File: config.mk
export PLATFORM = ihp-sg13g2
export DESIGN_NAME = la_orn_pipe_flat
export DESIGN_NICKNAME = d
export VERILOG_FILES = /design/src/rtl/la_orn_pipe_if.sv /design/src/rtl/la_orn_pipe.sv /design/src/flat_wrapper.sv
export SDC_FILE = /design/constraint.sdc
export NUM_CORES = 1
export LEC_CHECK = 0
export BUFFER_PORTS_ARGS = -buffer_cell sg13g2_buf_2
export CAP_MARGIN = 25
export CORE_AREA = 18 18 81 84
export DETAILED_ROUTE_END_ITERATION = 7
export DIE_AREA = 0 0 99 102
export PLACE_DENSITY = 0.38
export SETUP_SLACK_MARGIN = 0.05
export SLEW_MARGIN = 20
export SYNTH_ARGS = -nofsm -noshare
export SYNTH_HDL_FRONTEND = slang
export SYNTH_SLANG_ARGS = --single-unit
File: constraint.sdc
create_clock -name clk -period 0.95 [get_ports clk]
set_input_delay 0.0475 -clock clk [delete_from_list [all_inputs] [get_ports clk]]
set_output_delay 0.0475 -clock clk [all_outputs]
set_load 0.01 [all_outputs]
File: src/rtl/la_orn_pipe_if.sv
// Bundle of the OR-reduction aggregator's control, event and result signals.
// Latency: none, wiring only.
// Backpressure: none; the aggregator always accepts its inputs, en is the only stall.
interface la_orn_pipe_if #(
   parameter int N = 4
);
   logic         en;
   logic [N-1:0] in;
   logic [N-1:0] mask;
   logic         clr;
   logic         z;
   logic         rise;
   logic [N-1:0] status;

   modport master (
      output en, in, mask, clr,
      input  z, rise, status
   );

   modport slave (
      input  en, in, mask, clr,
      output z, rise, status
   );
endinterface

File: src/rtl/la_orn_pipe.sv
// Masked, optionally sticky, pipelined N-input OR reduction with a rising-edge pulse.
// Latency: STAGES register stages from in to z (status to z is STAGES-1 in sticky mode).
// Backpressure: none; en=0 freezes every register, including status and the edge history.
module la_orn_pipe #(
   parameter int N      = 4,
   parameter int STAGES = 1,
   parameter int STICKY = 0,
   parameter     PROP   = "DEFAULT"
) (
   input logic        clk,
   input logic        nreset,
   la_orn_pipe_if.slave bus
);

   // Number of radix-4 OR levels needed to reduce N bits to one.
   function automatic int clog4(input int n);
      int r;
      int c;
      r = 0;
      c = 1;
      while (c < n) begin
         c = c * 4;
         r = r + 1;
      end
      return r;
   endfunction

   localparam int L    = clog4(N);
   // Pipeline registers after stage 1: first spread over tree levels, the rest
   // form a plain delay line on the single-bit result.
   localparam int TREG = (STAGES - 1 < L) ? (STAGES - 1) : L;
   localparam int XREG = STAGES - 1 - TREG;

   // The implementation property string has no effect on this RTL.
   if (PROP == "") begin : g_prop_empty
   end

   logic [N-1:0] m;
   logic [N-1:0] hold;
   logic [N-1:0] p1;
   logic         z_tree;
   logic         z_int;
   logic         z_q;

   assign m = bus.in & ~bus.mask;

   // In live mode nothing is kept across cycles; in sticky mode status is kept
   // unless cleared. New events are ORed in after the clear, so set wins.
   assign hold = (STICKY == 0 || bus.clr) ? '0 : p1;

   // Stage 1: live capture of the masked vector, or the sticky status register.
   always_ff @(posedge clk) begin
      if (!nreset)
         p1 <= '0;
      else if (bus.en)
         p1 <= hold | m;
   end

   assign bus.status = (STICKY != 0) ? p1 : '0;

   // Reduction tree. Every level keeps N bits; bits above the live width of a
   // level are always zero, which also pads a partial group of four.
   for (genvar l = 0; l <= L; l++) begin : g_lvl
      logic [N-1:0] out;
      if (l == 0) begin : g_base
         assign out = p1;
      end else begin : g_or
         logic [N-1:0] red;

         // OR each group of four bits of the previous level into one bit.
         always_comb begin
            red = '0;
            for (int i = 0; i < N; i++)
               red[i/4] = red[i/4] | g_lvl[l-1].out[i];
         end

         if (l <= TREG) begin : g_reg
            logic [N-1:0] q;

            // Pipeline register after this tree level.
            always_ff @(posedge clk) begin
               if (!nreset)
                  q <= '0;
               else if (bus.en)
                  q <= red;
            end

            assign out = q;
         end else begin : g_comb
            assign out = red;
         end
      end
   end

   // Only bit 0 of the last level can be set; reducing the whole word is the same value.
   assign z_tree = |g_lvl[L].out;

   if (XREG > 0) begin : g_xtra
      logic [XREG-1:0] dly;

      // Surplus stages once the tree is fully registered: delay the final bit.
      always_ff @(posedge clk) begin
         if (!nreset)
            dly <= '0;
         else if (bus.en) begin
            dly[0] <= z_tree;
            for (int k = 1; k < XREG; k++)
               dly[k] <= dly[k-1];
         end
      end

      assign z_int = dly[XREG-1];
   end else begin : g_noxtra
      assign z_int = z_tree;
   end

   // Previous z for edge detection, advanced only on enabled cycles.
   always_ff @(posedge clk) begin
      if (!nreset)
         z_q <= 1'b0;
      else if (bus.en)
         z_q <= z_int;
   end

   assign bus.z    = z_int;
   // Gated by en so a frozen 0->1 step is reported once, on the first enabled cycle.
   assign bus.rise = bus.en & z_int & ~z_q;

endmodule

File: src/flat_wrapper.sv
// flat-port wrapper written by rule: the top's interface ports become plain ports
module la_orn_pipe_flat 
#(
   parameter int N      = 4,
   parameter int STAGES = 1,
   parameter int STICKY = 0,
   parameter     PROP   = "       "
)
  (clk, nreset, bus_en, bus_in, bus_mask, bus_clr, bus_z, bus_rise, bus_status);
  la_orn_pipe_if #(.N(N)) bus_i ();
  input logic clk;
  input logic nreset;
  input wire logic [$bits(bus_i.en)-1:0] bus_en;
  input wire logic [$bits(bus_i.in)-1:0] bus_in;
  input wire logic [$bits(bus_i.mask)-1:0] bus_mask;
  input wire logic [$bits(bus_i.clr)-1:0] bus_clr;
  output wire logic [$bits(bus_i.z)-1:0] bus_z;
  output wire logic [$bits(bus_i.rise)-1:0] bus_rise;
  output wire logic [$bits(bus_i.status)-1:0] bus_status;
  assign bus_i.en = bus_en;
  assign bus_i.in = bus_in;
  assign bus_i.mask = bus_mask;
  assign bus_i.clr = bus_clr;
  assign bus_z = bus_i.z;
  assign bus_rise = bus_i.rise;
  assign bus_status = bus_i.status;
  la_orn_pipe #(.N(N), .STAGES(STAGES), .STICKY(STICKY), .PROP(PROP)) u_core (.clk(clk), .nreset(nreset), .bus(bus_i));
endmodule
==> metrics.md, run 1 <==
| Metric | Value |
|---|---|
| Status | `complete, no violations` |
| Max_cap viols | `0` |
| Antenna Nets Post-Route | `0` |
| Ports | `18` |
| Max-fanout violation count | `0` |
| Slew @ Worst Pin | `approximately 0.16 ns` |
| Initial antenna violation count | `0` |
| Clk pwr share | `around a quarter` |
| Slack of the critical path | `roughly 0.22 ns` |
| Switch share | `roughly 18%` |
| Startpoint types | `flop` |
| Post-cts sizing count | `0` |
| Total number of vias | `about 220` |
| Vias in the first global route | `241` |
| Max Transition Viols Final | `0` |
| Ys flop type | `dfrbpq_1` |
| # DRC | `0` |
| Largest net degree at the start of global routing | `9` |
| DRT Pass-1 Iters | `2` |
| Syn-to-layout area delta | `29.3%` |
| GR Util All Layers | `around 1.6%` |
| Die Area | `10100 um^2` |
| Sequential share of power | `63.6%` |
| Row cnt | `17` |
| Pre-CTS setup slack | `roughly 0.32 ns` |
| Hold Crit Class | `input pin to flop` |
| Core area | `approximately 4000 um^2` |
| HPWL after DPL | `~880 um` |
| Worst Skew | `~0.0025 ns` |
| Pwr dens | `about 720 nW/um^2` |
| Post-synthesis sequential area ratio | `between 40% and 50%` |
| Port bufs | `12` |
| Clock-pin slew on the worst setup and hold paths | `about 0.04 ns` |
| WP data arrival | `between 0.6 and 0.7 ns` |
| Fin crit share | `76.6%` |
| Placed Area | `615 um^2` |
| CP max FO | `3` |
| Inserted Clock Buffers | `3` |
| Routability Congestion | `about 0.47` |
| Switching power | `about 0.083 mW` |
| First-pass GRT wire length | `1.56 mm` |
| Mapped cell area | `~500 um^2` |
| Clock insertion delay at the later pin of the skew report | `~0.14 ns` |
| Combinational share of power | `about a tenth` |
| WS Path Type | `flop to output pin` |
| Via density | `about 4.4` |
| Post-synth top area share | `approximately half` |
| Slew HR | `93.6%` |
| Area leader, netlist | `dfrbpq_1` |
| Ys Warns | `1` |
| CTS tree | `done` |
| Req. time, crit path | `roughly 0.90 ns` |
| RSZ-0062 raised after global routing | `false` |
| Syn_area_per_cell | `about 16 um^2` |
| Pleak | `roughly 210 nW` |
| Cts-stage hold buffer count | `0` |
| Min Hold Slack | `roughly 0.059 ns` |
| Synthesized flop and latch total | `5` |
| Fraction of layout cells with a size suffix above 1 | `32.0%` |
| Cell variety after synth | `12` |
| # clock sinks | `5` |
| Final non-filler cell total | `50` |
| Clock Tree Buf Depth | `2` |
| TAP cells | `0` |
| Final nets | `between 60 and 70` |
| Routed WL | `1.06 mm` |
| Setup violations, final | `0` |
| # diodes | `0` |
| Post-placement cell count | `46` |
| H-tree levels | `1` |
| Worst VDD drop | `between 0.002 and 0.003 V` |
| TNS Setup | `0 ns` |
| Period minus WS final | `a little over 0.7 ns` |
| Final instance area | `roughly 650 um^2` |
| Post-Synthesis Cells | `31` |
| DRT iter0 DRCs | `16` |
| Drt wl/cell | `approximately 21 um` |
| Final count of hold timing violations | `0` |
| Clock root buffer master | `buf_2` |
| Die width | `99 um` |
| Crit path capture type | `output pin` |
| Setup bufs post-CTS | `0` |
| Synth area leaders | `dfrbpq_1 49%, nand3b_1 10%, a21oi_1 9.1%, nand2b_1 7.2%, buf_1 5.8%` |
| Overflow after GRT | `0` |
| Pint | `0.387 mW` |
| Post-synth top cells | `5 x a21oi_1, 5 x dfrbpq_1, 4 x buf_1, 4 x nand2b_1, 4 x nand3b_1` |
| Highest Clock Rate | `roughly 1400 MHz` |
| Starting Density | `12.5%` |
| DIE HEIGHT | `between 100 and 150 um` |
[final timing paths]
path	startpoint	endpoint	slack [ns]	cells after the start
max reg2reg	u_core.g_lvl[0].out[0]	u_core.z_q	0.36	2
max	u_core.g_lvl[0].out[0]	bus_rise	0.22	3
min reg2reg	u_core.g_lvl[0].out[0]	u_core.g_lvl[0].out[0]	0.31	2
min	nreset	u_core.z_q	0.06	3
[cells in the final DEF (no fill, tap or decap)]
cell and count:
inv_1 4, buf_2 15, tiehi 5, nand3b_1 4, nand2b_1 4, nor4_2 1
buf_1 1, a21oi_1 5, tielo 4, dfrbpq_1 5, nor3_1 1, o21ai_1 1
[worst max-delay path: stages, from the launching register on]
cell and delay (ns):
dfrbpq_1 0.19, nor4_2 0.19, nor3_1 0.07, buf_2 0.09
[stage by stage]
step | power, mW | utilization, %
after floorplan | 0.334 | -
after global placement | 0.352 | 15.3
after detailed placement | 0.352 | 15.3
after CTS | 0.473 | 16.2
after global routing | 0.491 | 16.2
final | 0.469 | 16.2
[registers in the layout, indices dropped and copies added, names as in the netlist]
register          cells
u_core.g_lvl.out      4
u_core.z_q            1
[power groups by stage]
stage / clock network, mW / registers, mW / logic, mW
floorplan: 0 / 0.301 / 0.0333
global placement: 0 / 0.302 / 0.0497
detailed placement: 0 / 0.302 / 0.0499
CTS: 0.125 / 0.299 / 0.0501
global route: 0.136 / 0.299 / 0.0564
finish: 0.121 / 0.299 / 0.0496
[cells by family (layout without fill, tap and decap cells)]
family                 Yosys count  count (layout)  synth area share (%)
other                            2               9                  2.90
AO/OA/AOI/OAI                    6               6                  10.9
buffers and inverters            8              20                  13.8
flip-flops                       5               5                  48.9
AND/OR/NAND/NOR                 10              10                  23.6
[final cells by class]
type / instances / area, um^2
fill: 310 / 3360
sequential: 5 / 245
multi-input combinational: 16 / 172
timing repair buffer: 13 / 116
tie: 9 / 65.3
clock buffer: 3 / 27.2
inverter: 3 / 16.3
clock inverter: 1 / 5.44
[metal layers]
| layer | routed length [um] | track usage, % | share of wire, % | vias up |
|---|---|---|---|---|
| Metal1 | - | - | - | 129 |
| Metal2 | 509 | 3.53 | 48 | 90 |
| Metal3 | 550 | 2.82 | 52 | 0 |
| Metal4 | 0 | 0 | 0 | 0 |
| Metal5 | 0 | 0 | 0 | - |
Note: power is estimated with default switching activity, not from simulation.
==> run 2: changes to the inputs <==
--- a/config.mk
+++ b/config.mk
@@ -5,12 +5,13 @@
 export SDC_FILE = /design/constraint.sdc
 export NUM_CORES = 1
 export LEC_CHECK = 0
+export ABC_AREA = 1
 export BUFFER_PORTS_ARGS = -buffer_cell sg13g2_buf_2
 export CAP_MARGIN = 25
 export CORE_AREA = 18 18 81 84
 export DETAILED_ROUTE_END_ITERATION = 7
 export DIE_AREA = 0 0 99 102
-export PLACE_DENSITY = 0.38
+export PLACE_DENSITY = 0.39
 export SETUP_SLACK_MARGIN = 0.05
 export SLEW_MARGIN = 20
 export SYNTH_ARGS = -nofsm -noshare
==> constraint.sdc (replaced) <==
create_clock -name clk -period 0.8 [get_ports clk]
set_input_delay 0.04 -clock clk [delete_from_list [all_inputs] [get_ports clk]]
set_output_delay 0.04 -clock clk [all_outputs]
set_load 0.01 [all_outputs]
==> metrics.md, run 2 <==
| Metric | Value |
|---|---|
| Overflow after GRT | `0 (unchanged)` |
| Startpoint types | `flop` |
| # clock sinks | `5 (unchanged)` |
| Setup bufs post-CTS | `0 (unchanged)` |
| Clock insertion delay at the later pin of the skew report | `0.14 ns (about the same)` |
| Setup violations, final | `0 (unchanged)` |
| Critical Path Slowest Stage Cell | `dfrbpq_1` |
| Initial antenna violation count | `0 (unchanged)` |
| Req. time, crit path | `0.76 ns (-0.14 ns)` |
| Core area | `4010 um^2 (unchanged)` |
| Synthesized flop and latch total | `5 (unchanged)` |
| Pwr dens | `878 nW/um^2 (+21%)` |
| Pleak | `209 nW (about the same)` |
| Max reg flops | `4 (unchanged)` |
| Period minus WS final | `roughly 0.67 ns` |
| Fraction of layout cells with a size suffix above 1 | `43.1% (+11 points)` |
| Total power | `0.572 mW (+22%)` |
| Syn-to-layout area delta | `25.5%` |
| Final nets | `64 (+1.6%)` |
| Max_cap viols | `0 (unchanged)` |
| RSZ-0062 raised after global routing | `false` |
| Slew HR | `93.9% (+0.30 points)` |
| Cts-stage hold buffer count | `0 (unchanged)` |
| Placed Area | `611 um^2 (-0.59%)` |
| Routability Congestion | `0.451 (-4.7%)` |
| Inserted Clock Buffers | `3 (unchanged)` |
| Highest Clock Rate | `~1500 MHz` |
| TAP cells | `0 (unchanged)` |
| Mapped cell area | `519 um^2 (+3.6%)` |
| Area leader, netlist | `dfrbpq_1` |
| Clock-pin slew on the worst setup and hold paths | `0.04 ns (about the same)` |
| # DRC | `0 (unchanged)` |
| Die Area | `10100 um^2 (unchanged)` |
| Post-synth top area share | `47.2% (-1.7 points)` |
| Row cnt | `17 (unchanged)` |
| Via density | `4.20 (-4.2%)` |
| Post-Synthesis Cells | `32 (+3.2%)` |
| Hold Crit Class | `input pin to flop` |
| Post-synth top cells | `5 x dfrbpq_1, 5 x nand2b_1, 4 x a21oi_1, 4 x buf_1, 4 x o21ai_1` |
| WL Metal4 | `11 um (+11 um)` |
| Status | `complete, no violations` |
| Post-synthesis sequential area ratio | `47.2% (-1.7 points)` |
| Drt wl/cell | `19.8 um (-6.4%)` |
| Post-placement cell count | `47 (+2.2%)` |
| Delay-heaviest family, CP | `simple AND/OR/NAND/NOR gates` |
| Metal3 wire len | `343 um (-38%)` |
| Crit path capture type | `output pin` |
| GR Util All Layers | `1.65% (+0.073 points)` |
| Antenna Nets Post-Route | `0 (unchanged)` |
| Layout Utilization | `16.2% (+0.091 points)` |
| Crit-path most repeated cell | `nand2_2` |
| Port bufs | `12 (unchanged)` |
| DRT iter0 DRCs | `15 (-1)` |
| CP max FO | `2 (-1)` |
| Max Transition Viols Final | `0 (unchanged)` |
| Ys flop type | `dfrbpq_1` |
| DIE HEIGHT | `102 um (unchanged)` |
| Max-fanout violation count | `0 (unchanged)` |
| Vias in the first global route | `253 (+5.0%)` |
| WP data arrival | `0.63 ns (-0.05 ns)` |
| Metal2 Wirelength | `656 um (+29%)` |
| First-pass GRT wire length | `1.57 mm (+0.90%)` |
| Worst VDD drop | `0.00303 V (+12%)` |
| Worst-path cell chain | `nor2_2 > nand2_2 > nand2_2 > nor2_1 > buf_2` |
| Worst Skew | `0.00237 ns (-0.000168 ns)` |
| DRT Pass-1 Iters | `4 (+2)` |
| CTS tree | `done` |
| Most common cell after layout, fill and taps aside | `buf_2` |
| Final non-filler cell total | `51 (+2.0%)` |
| Ys Warns | `1 (unchanged)` |
| Fin crit share | `roughly 84%` |
| Most frequent cells in the layout | `15 x buf_2, 5 x nand2b_1, 5 x tiehi` |
| Crit path buf inv count | `1 (unchanged)` |
| Cell variety after synth | `14 (+2)` |
| Syn_area_per_cell | `16.2 um^2 (+0.38%)` |
| Die width | `99 um (unchanged)` |
| TNS Setup | `0 ns (unchanged)` |
| Final count of hold timing violations | `0 (unchanged)` |
| Starting Density | `12.9% (+0.45 points)` |
| # diodes | `0 (unchanged)` |
| Slew @ Worst Pin | `0.154 ns (-0.00744 ns)` |
| H-tree levels | `1 (unchanged)` |
| Clock root buffer master | `buf_2` |
| Total number of vias | `214 (-2.3%)` |
| Final instance area | `651 um^2 (+0.56%)` |
| Ports | `18 (unchanged)` |
| Routed WL | `1.01 mm (-4.5%)` |
| Worst path max stage delay | `0.19 ns (about the same)` |
| WS Path Type | `flop to output pin` |
| Clock Tree Buf Depth | `2 (unchanged)` |
| Synth area leaders | `dfrbpq_1 47%, buf_16 8.7%, nand2b_1 8.7%, a21oi_1 7.0%, o21ai_1 7.0%` |
| Largest net degree at the start of global routing | `9 (unchanged)` |
| HPWL after DPL | `866 um (-1.9%)` |
[run 2: cell families (layout without fill, tap and decap cells)]
logic type,Yosys count,count (layout),share of synthesized area [%]
buffers and inverters,6,18,15.4
AOI/OAI and AO/OA,9,9,16.8
DFF,5,5,47.2
other,2,9,2.80
and+or+nand+nor,10,10,17.8
[run 2: repair_timing]
action,CTS,global route
endpoints found under the hold margin,0,0
endpoints found under the setup margin,0,1
resized for setup,0,3
[run 2: per-stage QoR]
| stage | hold slack (ns) | worst slack [ns] |
|---|---|---|
| 4_1_cts | 0.0720 | 0.0752 |
| 6_report | 0.0722 | 0.128 |
| 3_5_place_dp | 0.227 | 0.237 |
| 3_3_place_gp | 0.223 | 0.239 |
| 5_1_grt | 0.0627 | 0.0522 |
| 2_1_floorplan | 0.127 | 0.278 |
[run 2: metal layers]
metal | vias up | global-route usage, % | share of wire (%)
Metal1 | 130 | - | -
Metal5 | - | 0 | 0
Metal2 | 82 | 5.03 | 65
Metal3 | 2 | 1.90 | 34
Metal4 | 0 | 0 | 1.1
[run 2: layout make-up]
type                            instances  area [um^2]
Tie cell                                9         65.3
Multi-Input combinational cell         19          183
Timing Repair Buffer                   13          116
Clock inverter                          1         5.44
Sequential cell                         5          249
Clock buffer                            3         27.2
Inverter                                1         5.44
Fill cell                             309         3360
[run 2: path summary, 6_finish.rpt]
check	startpoint	to	slack, ns	depth (start not counted)
worst min-delay path	bus_in[2]	u_core.g_lvl[0].out[2]	0.07	3
worst max-delay path	u_core.g_lvl[0].out[0]	bus_rise	0.13	5
worst max register to register	u_core.g_lvl[0].out[2]	u_core.z_q	0.27	4
worst min register to register	u_core.z_q	u_core.z_q	0.31	2
[run 2: power breakdown]
| group | switching, mW | total, mW | internal [mW] |
|---|---|---|---|
| Sequential | 0.00592 | 0.364 | 0.358 |
| Combinational | 0.0357 | 0.0691 | 0.0334 |
| Clock | 0.0613 | 0.139 | 0.0772 |
| Total | 0.103 | 0.572 | 0.469 |
[run 2: worst reg2reg max path, stage delays in order (launching register included)]
cell and delay [ns]:
dfrbpq_2 0.19, nor2_2 0.06, nand2_2 0.07, nand2_2 0.05, a21oi_2 0.05
